<file path="config.mk">
export PLATFORM = ihp-sg13g2
export DESIGN_NAME = sd_spi_master_flat
export DESIGN_NICKNAME = d
export VERILOG_FILES = /design/src/rtl/sd_pkg.sv /design/src/rtl/sd_spi_master_if.sv /design/src/rtl/spi_halfper_cnt.sv /design/src/rtl/sd_spi_master.sv /design/src/flat_wrapper.sv
export SDC_FILE = /design/constraint.sdc
export NUM_CORES = 1
export LEC_CHECK = 0
export BUFFER_PORTS_ARGS = -buffer_cell sg13g2_buf_1
export CELL_PAD_IN_SITES_DETAIL_PLACEMENT = 1
export CELL_PAD_IN_SITES_GLOBAL_PLACEMENT = 2
export CORE_ASPECT_RATIO = 0.5
export CORE_UTILIZATION = 38
export DETAILED_ROUTE_END_ITERATION = 6
export PLACE_DENSITY_LB_ADDON = 0.1
export REMOVE_ABC_BUFFERS = 1
export SLEW_MARGIN = 5
export SYNTH_ARGS = -nofsm -noshare
export SYNTH_HDL_FRONTEND = slang
export SYNTH_SLANG_ARGS = --single-unit
</file>
<file path="constraint.sdc">
create_clock -name i_clk -period 1.42 [get_ports i_clk]
set_clock_uncertainty 0.15 [all_clocks]
set_input_delay 0.142 -clock i_clk [delete_from_list [all_inputs] [get_ports i_clk]]
set_output_delay 0.142 -clock i_clk [all_outputs]
set_load 0.01 [all_outputs]
</file>
<file path="src/rtl/sd_pkg.sv">
// Shared types and constants for the SD-card SPI byte engine.
package sd_pkg;

    typedef enum logic [1:0] {
        ST_IDLE,
        ST_LOW,
        ST_HIGH,
        ST_FINISH
    } sd_state_e;

    localparam logic       SPI_IDLE_MOSI = 1'b1;
    localparam logic [7:0] RD_RESET      = 8'hFF;

endpackage

</file>
<file path="src/rtl/sd_spi_master_if.sv">
// CPU-side byte strobe / status bundle between the Z80 port decoder and sd_spi_master.
interface sd_spi_master_if;

    logic       wr_stb;
    logic [7:0] wr_data;
    logic       fast_sel;
    logic       cs_ctl;
    logic [7:0] rd_data;
    logic       busy;
    logic       done;

    modport master (
        output wr_stb, wr_data, fast_sel, cs_ctl,
        input  rd_data, busy, done
    );

    modport slave (
        input  wr_stb, wr_data, fast_sel, cs_ctl,
        output rd_data, busy, done
    );

endinterface

</file>
<file path="src/rtl/spi_halfper_cnt.sv">
// Loadable down-counter: ticks once every (div_m1 + 1) enabled cycles; div is latched on load.
module spi_halfper_cnt #(
    parameter int unsigned CNT_W = 8
) (
    input  logic             i_clk,
    input  logic             i_reset,
    input  logic             i_load,
    input  logic [CNT_W-1:0] i_div_m1,
    input  logic             i_en,
    output logic             o_tick
);

    logic [CNT_W-1:0] r_div_m1;
    logic [CNT_W-1:0] r_cnt;

    always_ff @(posedge i_clk or posedge i_reset) begin
        if (i_reset) begin
            r_div_m1 <= '0;
            r_cnt    <= '0;
        end else if (i_load) begin
            r_div_m1 <= i_div_m1;
            r_cnt    <= i_div_m1;
        end else if (i_en) begin
            if (r_cnt == '0) begin
                r_cnt <= r_div_m1;
            end else begin
                r_cnt <= r_cnt - 1'b1;
            end
        end
    end

    // div=1 keeps the count at zero, so the tick fires every enabled cycle
    assign o_tick = i_en && (r_cnt == '0);

endmodule

</file>
<file path="src/rtl/sd_spi_master.sv">
// SPI mode-0 byte engine for the SD socket; MSB-first, one-cycle done pulse per byte.
// Optional SD_SPI_LOOPBACK_EN adds i_loop_en, which feeds MOSI back into the receive path.
module sd_spi_master
    import sd_pkg::*;
#(
    parameter int unsigned DIV_SLOW = 64,
    parameter int unsigned DIV_FAST = 2,
    parameter int unsigned CNT_W    = 8
) (
    input  logic                  i_clk,
    input  logic                  i_reset,
    sd_spi_master_if.slave        cpu,
`ifdef SD_SPI_LOOPBACK_EN
    input  logic                  i_loop_en,
`endif
    output logic                  o_sd_cs_n,
    output logic                  o_sd_sclk,
    output logic                  o_sd_mosi,
    input  logic                  i_sd_miso
);

    localparam logic [CNT_W-1:0] SLOW_M1 = CNT_W'(DIV_SLOW - 1);
    localparam logic [CNT_W-1:0] FAST_M1 = CNT_W'(DIV_FAST - 1);

    sd_state_e r_state;
    sd_state_e w_state_next;

    logic       w_start;
    logic       w_tick;
    logic       w_busy;
    logic       w_rx_in;
    logic       w_last;
    logic [CNT_W-1:0] w_div_m1;

    // r_shift holds the not-yet-sent TX bits above the already-received RX bits
    logic [6:0] r_shift;
    logic       r_rx_bit;
    logic [2:0] r_bit_cnt;
    logic       r_sclk;
    logic       r_mosi;
    logic       r_cs_n;
    logic [7:0] r_rd_data;

    assign w_busy   = (r_state == ST_LOW) || (r_state == ST_HIGH);
    assign w_last   = (r_bit_cnt == 3'd7);
    assign w_div_m1 = cpu.fast_sel ? FAST_M1 : SLOW_M1;

`ifdef SD_SPI_LOOPBACK_EN
    assign w_rx_in = i_loop_en ? r_mosi : i_sd_miso;
`else
    assign w_rx_in = i_sd_miso;
`endif

    spi_halfper_cnt #(
        .CNT_W (CNT_W)
    ) u_halfper (
        .i_clk    (i_clk),
        .i_reset  (i_reset),
        .i_load   (w_start),
        .i_div_m1 (w_div_m1),
        .i_en     (w_busy),
        .o_tick   (w_tick)
    );

    always_ff @(posedge i_clk or posedge i_reset) begin
        if (i_reset) begin
            r_state <= ST_IDLE;
        end else begin
            r_state <= w_state_next;
        end
    end

    always_comb begin
        w_state_next = r_state;
        w_start      = 1'b0;
        unique case (r_state)
            // FINISH accepts a new strobe so back-to-back bytes have no idle gap
            ST_IDLE, ST_FINISH: begin
                if (cpu.wr_stb) begin
                    w_start      = 1'b1;
                    w_state_next = ST_LOW;
                end else begin
                    w_state_next = ST_IDLE;
                end
            end
            ST_LOW: begin
                if (w_tick) begin
                    w_state_next = ST_HIGH;
                end
            end
            ST_HIGH: begin
                if (w_tick) begin
                    w_state_next = w_last ? ST_FINISH : ST_LOW;
                end
            end
            default: w_state_next = ST_IDLE;
        endcase
    end

    always_ff @(posedge i_clk or posedge i_reset) begin
        if (i_reset) begin
            r_shift   <= '0;
            r_rx_bit  <= 1'b0;
            r_bit_cnt <= '0;
            r_sclk    <= 1'b0;
            r_mosi    <= SPI_IDLE_MOSI;
            r_cs_n    <= 1'b1;
            r_rd_data <= RD_RESET;
        end else begin
            r_cs_n <= ~cpu.cs_ctl;
            if (w_start) begin
                r_shift   <= cpu.wr_data[6:0];
                r_mosi    <= cpu.wr_data[7];
                r_bit_cnt <= '0;
            end else if ((r_state == ST_LOW) && w_tick) begin
                r_sclk   <= 1'b1;
                r_rx_bit <= w_rx_in;
            end else if ((r_state == ST_HIGH) && w_tick) begin
                r_sclk <= 1'b0;
                if (w_last) begin
                    r_rd_data <= {r_shift, r_rx_bit};
                    r_mosi    <= SPI_IDLE_MOSI;
                end else begin
                    r_mosi    <= r_shift[6];
                    r_shift   <= {r_shift[5:0], r_rx_bit};
                    r_bit_cnt <= r_bit_cnt + 3'd1;
                end
            end
        end
    end

    assign cpu.rd_data = r_rd_data;
    assign cpu.busy    = w_busy;
    assign cpu.done    = (r_state == ST_FINISH);
    assign o_sd_cs_n   = r_cs_n;
    assign o_sd_sclk   = r_sclk;
    assign o_sd_mosi   = r_mosi;

endmodule
</file>
<file path="src/flat_wrapper.sv">
// flat-port wrapper written by rule: the top's interface ports become plain ports
module sd_spi_master_flat import sd_pkg::*;
#(
    parameter int unsigned DIV_SLOW = 64,
    parameter int unsigned DIV_FAST = 2,
    parameter int unsigned CNT_W    = 8
)
  (i_clk, i_reset, o_sd_cs_n, o_sd_sclk, o_sd_mosi, i_sd_miso, cpu_wr_stb, cpu_wr_data, cpu_fast_sel, cpu_cs_ctl, cpu_rd_data, cpu_busy, cpu_done);
  sd_spi_master_if cpu_i ();
  input  logic i_clk;
  input  logic i_reset;
  output logic o_sd_cs_n;
  output logic o_sd_sclk;
  output logic o_sd_mosi;
  input  logic i_sd_miso;
  input wire logic [$bits(cpu_i.wr_stb)-1:0] cpu_wr_stb;
  input wire logic [$bits(cpu_i.wr_data)-1:0] cpu_wr_data;
  input wire logic [$bits(cpu_i.fast_sel)-1:0] cpu_fast_sel;
  input wire logic [$bits(cpu_i.cs_ctl)-1:0] cpu_cs_ctl;
  output wire logic [$bits(cpu_i.rd_data)-1:0] cpu_rd_data;
  output wire logic [$bits(cpu_i.busy)-1:0] cpu_busy;
  output wire logic [$bits(cpu_i.done)-1:0] cpu_done;
  assign cpu_i.wr_stb = cpu_wr_stb;
  assign cpu_i.wr_data = cpu_wr_data;
  assign cpu_i.fast_sel = cpu_fast_sel;
  assign cpu_i.cs_ctl = cpu_cs_ctl;
  assign cpu_rd_data = cpu_i.rd_data;
  assign cpu_busy = cpu_i.busy;
  assign cpu_done = cpu_i.done;
  sd_spi_master #(.DIV_SLOW(DIV_SLOW), .DIV_FAST(DIV_FAST), .CNT_W(CNT_W)) u_core (.i_clk(i_clk), .i_reset(i_reset), .cpu(cpu_i), .o_sd_cs_n(o_sd_cs_n), .o_sd_sclk(o_sd_sclk), .o_sd_mosi(o_sd_mosi), .i_sd_miso(i_sd_miso));
endmodule
</file>
**Word-level counts from Yosys, hierarchy flattened**

Index checks and enable logic that the tools add are counted.

- Register bits: 40
- Latch bits: 0
- Memory bits (writable): 0
- Memory bits (read-only): 0
- Output and inout port bits: 13
- Logic and storage cells: 64
- Memories: 0

- $add $sub $neg: 2
- Multiply operators: 0
- Divide/modulo/power cells: 0
- Magnitude comparators: 0
- Eq/ne operators: 8
- Shifts and indexed selects: 0
- Muxes and demuxes: 25
- Bitwise gates (word level): 3
- Reductions and logical operators: 16

Operator list:

| kind | number |
|---|---|
| two-way mux 7 bit | 4 |
| two-way mux 8 bit | 3 |
| two-way mux 3 bit | 4 |
| two-way mux 1 bit | 9 |
| zero test 8 bit | 1 |
| AND reduction 2 bit | 4 |
| subtractor 8 x 1 -> 8 bit, second input constant | 1 |
| two-way mux 2 bit | 3 |
| two-way mux 6 bit | 1 |
| one-hot mux 2 bit (3 select lines) | 1 |
| nonzero test 2 bit | 3 |
| == test 2 bit, second input constant | 2 |
| inequality test 2 x 1 -> 1 bit, second input constant | 2 |
| inequality test 2 bit, second input constant | 2 |
| AND reduction 4 bit | 1 |
| adder 3 x 1 -> 3 bit, second input constant | 1 |
| == test 3 bit, second input constant | 1 |
| logical AND 1 bit | 3 |
| inverter 1 bit | 3 |
| AND reduction 3 bit | 1 |
| == test 2 x 1 -> 1 bit, second input constant | 1 |
| zero test 2 bit | 1 |
| OR reduction 2 bit | 1 |
| logical OR 1 bit | 1 |

**Longest topological paths before layout**

Gate-level depths: netlist of the first run.

- Depth after elaboration: 7
- Mapped depth: 6
- Mapped depth without buffers: 5

**Hierarchy**

From an unflattened synthesis of the first run, not the netlist that was laid out.

- Cell total of the unflattened synthesis: 198
- Area total of the unflattened synthesis: 3,477.7 sq um

By module, submodules not included:

| module | instances | cells each | area an instance (sq um) | sequential area each (sq um) |
|---|---|---|---|---|
| sd_spi_master | 1 | 117 | 2,046.3 | 1,175.7 |
| spi_halfper_cnt | 1 | 81 | 1,431.3 | 783.8 |

**Worst setup path before layout of the first run**

OpenSTA, ideal clock, no wires.

- Path kind: register to register
- Start point: register u_core.u_halfper.r_cnt[1]
- End point: register u_core.r_rd_data[1] (netlist: u_core.cpu.rd_data[1])
- Data arrival time: 0.959 ns
- Path slack: 0.193 ns
- Cell stages (with the launch flop): 6
- Path buffers: 1
- Period minus slack after synthesis: 1.227 ns
- Cells stage by stage: dfrbpq_1 nor3_2 and4_1 buf_8 nand2_2 mux2_1

- Cells in the longest elaborated chain, start to end: 5

RTL lines:

| what | RTL line | source |
|---|---|---|
| start, declared | spi_halfper_cnt.sv:14 | `logic [CNT_W-1:0] r_cnt;` |
| start signal, assigned | spi_halfper_cnt.sv:22 | `r_cnt <= i_div_m1;` |
| start signal, assigned | spi_halfper_cnt.sv:25 | `r_cnt <= r_div_m1;` |
| start signal, assigned | spi_halfper_cnt.sv:27 | `r_cnt <= r_cnt - 1'b1;` |
| zero test 8 bit * | spi_halfper_cnt.sv:33 | `assign o_tick = i_en && (r_cnt == '0);` |
| logical AND 1 bit * | spi_halfper_cnt.sv:33 |  |
| logical AND 1 bit | sd_spi_master.sv:115 | `end else if ((r_state == ST_LOW) && w_tick) begin` |
| inverter 1 bit (no source line) | -- |  |
| AND reduction 4 bit (no source line) * | -- |  |
| end signal, assigned | sd_spi_master.sv:121 | `r_rd_data <= {r_shift, r_rx_bit};` |
| end, declared | sd_spi_master.sv:42 | `logic [7:0] r_rd_data;` |

Mark *: on every way between the ends. The rest lies on a longest branch, timed or not.
A chain may end at the register's enable or synchronous reset.

**Worst setup path in the final report of the first run**

- Start point: register u_core.r_state[1]
- End point: register u_core.r_shift[4]

- Cells in the longest elaborated chain, start to end: 6

RTL lines:

| what | RTL line | source |
|---|---|---|
| start, declared | sd_spi_master.sv:25 | `sd_state_e r_state;` |
| start signal, assigned | sd_spi_master.sv:69 | `r_state <= w_state_next;` |
| == test 2 x 1 -> 1 bit or == test 2 bit (tied branches) | sd_spi_master.sv:44, sd_spi_master.sv:115, sd_spi_master.sv:118 |  |
| logical OR 1 bit | sd_spi_master.sv:44 | `assign w_busy = (r_state == ST_LOW) \|\| (r_state == ST_HIGH);` |
| logical AND 1 bit | spi_halfper_cnt.sv:33 |  |
| logical AND 1 bit, on equally long branches | sd_spi_master.sv:115, sd_spi_master.sv:118 |  |
| inequality test 2 bit (no source line) or nonzero test 2 bit (tied branches) | -- |  |
| AND reduction 3 bit (no source line) | -- |  |
| end signal, assigned | sd_spi_master.sv:112 | `r_shift <= cpu.wr_data[6:0];` |
| end signal, assigned | sd_spi_master.sv:125 | `r_shift <= {r_shift[5:0], r_rx_bit};` |
| end, declared | sd_spi_master.sv:36 | `logic [6:0] r_shift;` |

Parallel ways exist; a longest one is shown, timed or not.

==> results of run 1 <==
==> worst min-delay path by stage <==
stage	startpoint	endpoint	slack (ps)	depth (start not counted)
final	cpu_wr_data[0]	u_core.r_shift[0]	40	3
after global routing	cpu_wr_data[0]	u_core.r_shift[0]	50	3
after CTS	cpu_wr_data[0]	u_core.r_shift[0]	30	3
after detailed placement	cpu_cs_ctl	u_core.o_sd_cs_n	80	1
after global placement	cpu_cs_ctl	u_core.o_sd_cs_n	80	1
after floorplan	cpu_cs_ctl	u_core.o_sd_cs_n	20	0
==> final cells by class <==
cell class / instances / area [um^2]
clock inverters: 6 / 32.7
inverters: 27 / 149
flip-flops and latches: 34 / 1670
repair buffers: 65 / 588
multi-input cells: 122 / 1320
clock buffers: 9 / 131
fillers: 539 / 3930
==> metrics by stage <==
stage,setup WS [ps],hold slack [ps],std cells
final,105,44.4,263
after global routing,2.57,47.2,263
after CTS,0.602,31.3,256
after detailed placement,-92.0,81.6,231
after global placement,32.1,77.7,231
after floorplan,52.1,24.2,183
==> timing repair <==
item	CTS	global route
resized for setup	1	5
endpoints found under the setup margin	5	15
setup buffers	0	7
hold buffers	10	0
hold endpoints to repair	10	0
pin swaps	0	4
==> worst reg2reg max path: stages, from the launching register on <==
cell and delay, ps:
sg13g2_dfrbpq_1 260, sg13g2_xnor2_1 120, sg13g2_buf_2 120, sg13g2_buf_1 90, sg13g2_buf_1 170, sg13g2_a21oi_1 130
sg13g2_o21ai_1 60, sg13g2_nand3_1 90
==> cells by family after synthesis <==
kind of cell	Yosys count	share of synthesized area, %
muxes	10	5.70
xor gates and xnor gates	1	0.456
AOI/OAI and AO/OA	45	15.0
and+or+nand+nor	66	18.9
buffers and inverters	36	7.58
DFF	34	52.3
==> registers in the layout, summed over array words and instances (netlist names) <==
signal / cells
u_core.r_shift: 7
u_core.o_sd_sclk: 1
u_core.u_halfper.r_div_m1: 2
u_core.cpu.rd_data: 8
u_core.o_sd_mosi: 1
u_core.r_bit_cnt: 3
u_core.r_rx_bit: 1
u_core.r_state: 2
u_core.o_sd_cs_n: 1
u_core.u_halfper.r_cnt: 8
==> cells in the final DEF (no fill, tap or decap) <==
cell,instances
sg13g2_and3_1,2
sg13g2_a21o_1,1
sg13g2_dfrbpq_1,34
sg13g2_nand2_2,1
sg13g2_a21oi_1,13
sg13g2_and4_1,1
sg13g2_nand2_1,16
sg13g2_buf_4,11
sg13g2_inv_2,1
sg13g2_nor4_2,3
sg13g2_a22oi_1,4
sg13g2_nor2_1,9
sg13g2_o21ai_1,15
sg13g2_mux2_1,10
sg13g2_dlygate4sd3_1,10
sg13g2_xnor2_1,1
sg13g2_nor2b_2,1
sg13g2_nand3_1,15
sg13g2_inv_1,32
sg13g2_nor3_2,2
sg13g2_nand4_1,3
sg13g2_and2_1,7
sg13g2_nand2b_1,4
sg13g2_nand3b_1,1
sg13g2_buf_1,47
sg13g2_a221oi_1,10
sg13g2_a21oi_2,2
sg13g2_buf_2,6
sg13g2_or3_1,1
==> power breakdown <==
part,total (mW),switching [mW],internal [mW]
Sequential,1.82,0.157,1.66
Clock,0.492,0.247,0.245
Combinational,0.549,0.311,0.238
==> per-layer routing <==
metal,share of wire (%),vias up,global-route usage [%]
Metal4,0.21,0,0
Metal2,55,708,15.1
Metal5,0,-,0
Metal1,-,833,-
Metal3,44,4,9.22
==> flow_metrics.tcl, run 1 <==
set metrics [dict create \
    status "finished, final reports clean" \
    first_global_vias 1696 \
    dp.final_hpwl_um 4780 \
    clock_path_buffers 2 \
    min_path_type "in2reg" \
    drive_above_1_share_pct 10.3 \
    io-pin-count 27 \
    timing.fmax_mhz 760 \
    route.detailed.drc 0 \
    globalplace.congestion 0.447 \
    end_kind "flop" \
    starting_density_pct 40.8 \
    clock_tree_from_tritoncts "built" \
    fin_util_pct 49.7 \
    post_synth_instance_area_um2 3180 \
    grt_overflow_total 0 \
    totalWireLength_um 6570 \
    synthMostInstantiatedCell "sg13g2_dfrbpq_1" \
    worstPathMaxFanout 7 \
    worst_slew_margin_rel_pct 88.4 \
    crit_cells 7 \
    detail_route.wirelength.metal2_um 3640 \
    grt_pass1_wl_um 10700 \
    synth_area_per_cell_um2 16.6 \
    metal3RoutedLength_um 2910 \
    synthDominantCellAreaShare_pct 52.3 \
    yosysTopAreaCell "sg13g2_dfrbpq_1" \
    die_width_um 164 \
    finalWorstPathRequiredPeriod_ps 1320 \
    antenna-diode-count 0 \
    worst_setup_path_startpoint "u_core.r_state[1]" \
    htree_num_levels 3 \
    fp.coreArea_um2 7810 \
    gr-usage-all-layers_pct 5.88 \
    post_synth_inst_count 192 \
    synth.area.top_cells "sg13g2_dfrbpq_1 52%, sg13g2_mux2_1 5.7%, sg13g2_a221oi_1 4.6%, sg13g2_inv_1 4.4%, sg13g2_nand3_1 4.3%" \
    required_ps 1380 \
    r2r_cells 7 \
    cpPeakStageDelay_ps 260 \
    cp_top_family "buffers and inverters" \
    path_cells "xnor2_1 -> buf_2 -> buf_1 -> buf_1 -> a21oi_1 -> o21ai_1 -> nand3_1" \
    rsz_0062_raised_after_global_routing "false" \
    clock_tree.root_cell "sg13g2_buf_4" \
    post-route-cell-area_um2 3880 \
    synth-seq-area-share_pct 52.3 \
    max-vdd-ir-drop_mv 8.30 \
    cts-buffers-inserted 9 \
    post_dp_cell_area_um2 3440 \
    via_count 1545 \
    antenna_found_initial 0 \
    finalPower_mw 2.86 \
    crit_end "u_core.r_shift[4]" \
    cp.arrival_ps 1270 \
    yosysUniqueCellTypes 29 \
    setup.reg_to_reg.worst_slack_ps 100 \
    hold_viol 0 \
    layout.nets 273 \
    number_of_max_fanout_violations_in_the_final_report 0 \
    path_clk_slew_ps 40 \
    worst_pin_slew_ps 290 \
    power_per_cell_area_nw_per_um2 737 \
    post_drt_wl_per_cell_um 25.0 \
    startpoint_type "flop" \
    crit_path_frequent_cell "sg13g2_buf_1" \
    critical-path-slowest-cell "sg13g2_dfrbpq_1" \
    postSynth.topFlopCell "sg13g2_dfrbpq_1" \
    timing_max_transition_violations_final 0 \
    core.rowCount 16 \
    dr.pass1.iters 4 \
    area.growth.synth_to_final_pct 22.0 \
    setup_tns_ps 0 \
    drt-vias-per-instance 5.87 \
    critical_path_class "reg2reg" \
    worstPathBufferInverterCount 3 \
    port-buffer-count 26 \
    worst_skew_pair.late_latency_ps 230 \
    post-route-period-util_pct 92.6 \
    n_tap_cell 0 \
    die-area_um2 16400 \
    static-leakage-power_nw 240 \
    critical_path.reg2reg.startpoint "u_core.r_state[1]" \
    setup_viol_count_final 0 \
    grt_start_max_net_pins 9 \
    synth_warnings 1 \
    clock_sink_count 34 \
    dr_wl_metal4_um 14 \
    synth.ff_latch_count 34 \
    top_post_synthesis_cells_by_count "34 x sg13g2_dfrbpq_1, 26 x sg13g2_inv_1, 16 x sg13g2_nand2_1" \
    post_drt_antenna_nets 0 \
    timing.max_cap.violations 0 \
    drt-initial-drc-count 97 \
    die_height_um 99.7 \
    worst_r2r_endpoint "u_core.r_shift[4]" \
]
(Power assumes the default switching activity.)
==> run 2, diff against run 1 <==
Settings changed: CORE_UTILIZATION 38 to 39, SYNTH_HIERARCHICAL set to 1.
==> flow_metrics.tcl, run 2 <==
set metrics [dict create \
    clock_path_buffers 2 \
    worst_slew_margin_rel_pct 90.9 \
    grt_pass1_wl_um 10300 \
    worstPathMaxFanout 4 \
    final.setup.worst_slack_ps 0.301 \
    setup_viol_count_final 0 \
    top_post_synthesis_cells_by_count "40 x sg13g2_dfrbpq_1, 31 x sg13g2_o21ai_1, 30 x sg13g2_inv_1" \
    timing.fmax_mhz 704 \
    fp.coreArea_um2 8540 \
    core.rowCount 17 \
    timing_max_transition_violations_final 0 \
    clock_tree.root_cell "sg13g2_buf_4" \
    synth.area.top_cells "sg13g2_dfrbpq_1 56%, sg13g2_o21ai_1 8.1%, sg13g2_inv_1 4.7%, sg13g2_a22oi_1 4.4%, sg13g2_mux2_1 4.2%" \
    status "finished, final reports clean" \
    cts-buffers-inserted 9 \
    post_drt_antenna_nets 0 \
    grt_overflow_total 0 \
    post_synth_instance_area_um2 3480 \
    power_per_cell_area_nw_per_um2 878 \
    layout_commonest_cell "sg13g2_buf_1" \
    post-route-period-util_pct 100 \
    totalWireLength_um 6290 \
    static-leakage-power_nw 270 \
    post_drt_wl_per_cell_um 23.2 \
    worst_pin_slew_ps 227 \
    synthMostInstantiatedCell "sg13g2_dfrbpq_1" \
    critical_path.reg2reg.startpoint "u_core/u_halfper/r_cnt[2]" \
    worst_r2r_endpoint "u_core/cpu.rd_data[7]" \
    port-buffer-count 26 \
    layout_common_cells "52 x sg13g2_buf_1, 39 x sg13g2_dfrbpq_1, 31 x sg13g2_o21ai_1" \
    n_tap_cell 0 \
    max-vdd-ir-drop_mv 5.90 \
    min_path_type "in2reg" \
    end_kind "flop" \
    finalWorstPathRequiredPeriod_ps 1420 \
    synth.ff_latch_count 40 \
    yosysTopAreaCell "sg13g2_dfrbpq_1" \
    clock_tree_from_tritoncts "built" \
    timing.hold.ws_ps 8.26 \
    die_height_um 102 \
    area.growth.synth_to_final_pct 20.4 \
    critical_path_class "reg2reg" \
    route.detailed.drc 0 \
    setup_tns_ps 0 \
    die_width_um 169 \
    startpoint_type "flop" \
    cp.arrival_ps 1380 \
    globalplace.congestion 0.448 \
    postSynth.topFlopCell "sg13g2_dfrbpq_1" \
    required_ps 1380 \
    rsz_0062_raised_after_global_routing "true" \
    drive_above_1_share_pct 12.5 \
    dp.final_hpwl_um 4730 \
    place_worst_setup_slack_ps -27.2 \
    htree_num_levels 3 \
    antenna-diode-count 0 \
    number_of_max_fanout_violations_in_the_final_report 0 \
    layout.nets 287 \
    finalPower_mw 3.68 \
    clock_sink_count 40 \
    r2r_cells 9 \
    hold_viol 0 \
    io-pin-count 27 \
    grt_start_max_net_pins 9 \
    drt-initial-drc-count 65 \
    setup.reg_to_reg.worst_slack_ps 0.3 \
    post_synth_inst_count 198 \
    gr-usage-all-layers_pct 5.37 \
    dr.pass1.iters 4 \
    fill_cells 594 \
    timing.max_cap.violations 0 \
    first_global_vias 1660 \
    antenna_found_initial 0 \
    worst_skew_pair.late_latency_ps 230 \
    synthDominantCellAreaShare_pct 56.3 \
    synth_area_per_cell_um2 17.6 \
    yosysUniqueCellTypes 31 \
    crit_end "u_core/cpu.rd_data[7]" \
    starting_density_pct 40.7 \
    synth-seq-area-share_pct 56.3 \
    path_clk_slew_ps 40 \
    worst_setup_path_startpoint "u_core/u_halfper/r_cnt[2]" \
    via_count 1541 \
    synth_warnings 5 \
    die-area_um2 17200 \
    drt-vias-per-instance 5.69 \
]
## run 2: changes by cell type after synthesis, sizes merged, moves of 5 or more
cell / before / now
nor2: 9 / 16
dfrbpq: 34 / 40
a221oi: 10 / 1
nor2b: 1 / 6
nand2: 17 / 6
nand3: 15 / 3
a22oi: 4 / 14
o21ai: 15 / 31
## run 2: critical path, cell delays in order (launching register included)
cell	delay, ps
sg13g2_dfrbpq_2	190
sg13g2_nor4_2	160
sg13g2_nand3_1	140
sg13g2_nor3_2	100
sg13g2_nand3b_1	100
sg13g2_buf_4	100
sg13g2_nor2_2	130
sg13g2_buf_2	130
sg13g2_nor2_2	30
sg13g2_a21oi_1	60
## run 2: how the worst min path moves through the flow
| stage | start | endpoint | slack (ps) | cells past startpoint |
|---|---|---|---|---|
| global placement | cpu_cs_ctl | u_core/o_sd_cs_n | 80 | 1 |
| finish | cpu_wr_data[7] | u_core/o_sd_mosi | 8 | 4 |
| global route | cpu_wr_data[7] | u_core/o_sd_mosi | 10 | 4 |
| detailed placement | cpu_cs_ctl | u_core/o_sd_cs_n | 80 | 1 |
| floorplan | cpu_cs_ctl | u_core/o_sd_cs_n | 20 | 0 |
| CTS | cpu_wr_data[7] | u_core/o_sd_mosi | 5 | 4 |
## run 2: repair_timing
action                                  4_1_cts  5_1_grt
setup buffers                                 0        1
endpoints found under the setup margin       16       21
endpoints found under the hold margin        10        0
hold buffers                                 10        0
pin swaps                                     1        4
resized for setup                             1       16
## run 2: cell type report
class	count	area [um^2]	share of cell area, %
clock buffers	9	131	3.12
inverters	30	163	3.90
multi-input cells	117	1230	29.3
flip-flops and latches	40	1960	46.8
tie cells	4	29.0	0.693
repair buffers	71	677	16.2
## run 2: cells by family (layout without fill, tap and decap cells)
group	Yosys count	in the layout	share of synthesized area [%]
other cells	2	4	0.417
buf+inv	39	110	8.97
mux	8	8	4.17
flops	40	40	56.3
xor+xnor	4	4	1.67
simple gates	47	47	12.2
compound gates	58	58	16.3
## run 2: power by group
group / total, mW / switching (mW) / internal [mW]
registers: 2.27 / 0.169 / 2.10
clock network: 0.482 / 0.250 / 0.232
logic: 0.927 / 0.487 / 0.441
total: 3.68 / 0.906 / 2.77
## run 2: stage by stage
stage	cell area [um^2]	util, %	instances
floorplan	3340	-	191
global placement	3800	44.5	251
detailed placement	3800	44.5	251
CTS	4100	48.0	270
global route	4190	49.0	271
finish	4190	49.0	271
## run 2: metal layers
layer   vias up  wire length [um]  global-route usage [%]
Metal5        -                 0                       0
Metal4        0                18                       0
Metal3        8              2670                    8.38
Metal2      694              3600                    13.7
Metal1      839                 -                       -
==> run 3, diff against run 2 <==
Settings changed: CORE_ASPECT_RATIO 0.5 to 1.1, CORE_MARGIN set to 20.
Clock period 1.42 ns to 1.4 ns, I/O delays scaled along.
==> flow_metrics.tcl, run 3 (synthesis gave the netlist of run 2 again) <==
set metrics [dict create \
    status "complete, but fails checks" \
    violations "setup timing" \
    hold_viol 0 \
    dp.final_hpwl_um 5180 \
    via_count 1600 \
    worst_r2r_endpoint "u_core/r_shift[6]" \
    dr.pass1.iters 4 \
    required_ps 1360 \
    layout.nets 290 \
    layout_common_cells "56 x sg13g2_buf_1, 38 x sg13g2_dfrbpq_1, 31 x sg13g2_o21ai_1" \
    r2r_cells 8 \
    timing.hold.ws_ps 8.93 \
    post_drt_wl_per_cell_um 24.2 \
    finalWorstPathRequiredPeriod_ps 1410 \
    fin_util_pct 49.8 \
    path_clk_slew_ps 40 \
    post-route-cell-area_um2 4230 \
    multi_input_area_um2 1250 \
    critical_path_class "reg2reg" \
    worst_pin_slew_ps 249 \
    place_worst_setup_slack_ps -41.4 \
    layout.area.seq_um2 1960 \
    fill_cells 589 \
    number_of_max_fanout_violations_in_the_final_report 0 \
    clock_tree.root_cell "sg13g2_buf_4" \
    layout_commonest_cell "sg13g2_buf_1" \
    setup.reg_to_reg.worst_slack_ps -10 \
    timing.fmax_mhz 707 \
    drt-vias-per-instance 5.84 \
    antenna_found_initial 0 \
    grt_overflow_total 0 \
    globalplace.congestion 0.497 \
    area.growth.synth_to_final_pct 21.5 \
    clock_sink_count 40 \
    drive_above_1_share_pct 14.2 \
    worstPathMaxFanout 8 \
    finalPower_mw 3.77 \
    route.detailed.drc 0 \
    fp.coreArea_um2 8480 \
    die_width_um 130 \
    rsz_0062_raised_after_global_routing "true" \
    end_kind "flop" \
    first_global_vias 1661 \
    post-route-period-util_pct 101 \
    die_height_um 139 \
    antenna-diode-count 0 \
    io-pin-count 27 \
    worst_skew_pair.late_latency_ps 230 \
    core.rowCount 25 \
    timing_max_transition_violations_final 0 \
    post_drt_antenna_nets 0 \
    drt-initial-drc-count 100 \
    hold_depth 4 \
    post_dp_cell_area_um2 3830 \
    port-buffer-count 26 \
    worst_slew_margin_rel_pct 90.1 \
    n_tap_cell 0 \
    final.setup.worst_slack_ps -14.8 \
    cp.arrival_ps 1370 \
    clock_tree_from_tritoncts "built" \
    clock_path_buffers 2 \
    grt_pass1_wl_um 10500 \
    totalWireLength_um 6620 \
    power_per_cell_area_nw_per_um2 893 \
    grt_start_max_net_pins 9 \
    startpoint_type "flop" \
    htree_num_levels 3 \
    starting_density_pct 41.0 \
    min_path_type "in2reg" \
    setup_viol_count_final 6 \
    hold-path-endpoint "u_core/o_sd_mosi" \
    max-vdd-ir-drop_mv 8.58 \
    cts-buffers-inserted 9 \
    timing.max_cap.violations 0 \
    gr-usage-all-layers_pct 5.27 \
    die-area_um2 18100 \
    critical_path.reg2reg.startpoint "u_core/u_halfper/r_cnt[0]" \
    hp-start "cpu_wr_data[7]" \
    static-leakage-power_nw 261 \
]
[run 3: layer usage]
layer	vias to the layer above	part of all wire (%)	track usage, %	routed length, um
Metal5	-	0	0	0
Metal4	0	1.0	0	68
Metal3	18	38	6.97	2530
Metal2	738	61	15.3	4030
Metal1	844	-	-	-
[run 3: area by class of cell]
cell class | count | share of cell area (%)
Timing Repair Buffer | 74 | 16.4
Inverter | 30 | 3.86
Tie cell | 4 | 0.687
Multi-Input combinational cell | 117 | 29.6
Clock buffer | 9 | 3.09
Sequential cell | 40 | 46.4
[run 3: how the worst max path moves through the flow]
stage / cells after the start / slack [ps] / end / from
6_report: 8 / -10 / u_core/r_shift[6] / u_core/u_halfper/r_cnt[0]
5_1_grt: 9 / -100 / u_core/r_shift[5] / u_core/u_halfper/r_cnt[0]
4_1_cts: 8 / -3 / u_core/r_shift[6] / u_core/u_halfper/r_cnt[0]
3_5_place_dp: 8 / -40 / u_core/r_shift[6] / u_core/u_halfper/r_cnt[0]
3_3_place_gp: 8 / 10 / u_core/r_shift[6] / u_core/u_halfper/r_cnt[0]
2_1_floorplan: 8 / -320 / u_core/r_shift[0] / u_core/r_state[1]
[run 3: report_power, final]
group          switching (mW)  internal (mW)  total (mW)
logic                   0.519          0.456       0.975
clock network           0.249          0.235       0.485
registers               0.182           2.13        2.31
total                   0.951           2.82        3.77
[run 3: what timing repair did]
| item | CTS | global route |
|---|---|---|
| hold endpoints to repair | 10 | 0 |
| setup endpoints to repair | 16 | 29 |
| pin swaps | 2 | 3 |
| setup buffers | 1 | 2 |
| gates resized for setup | 2 | 16 |
| hold buffers | 10 | 0 |
[run 3: through the flow]
stage               setup TNS [ps]  cells
floorplan                    -5860    191
global route                 -1250    274
detailed placement            -316    252
finish                       -23.5    274
CTS                          -5.37    272
global placement                 0    251
[run 3: critical path: stages (launching register included)]
cell             delay (ps)
sg13g2_dfrbpq_1         190
sg13g2_nor4_2           160
sg13g2_nand3_1          150
sg13g2_nor3_2           100
sg13g2_nand3b_1         100
sg13g2_buf_4            100
sg13g2_nor2b_2           90
sg13g2_or2_2            170
sg13g2_o21ai_1           80
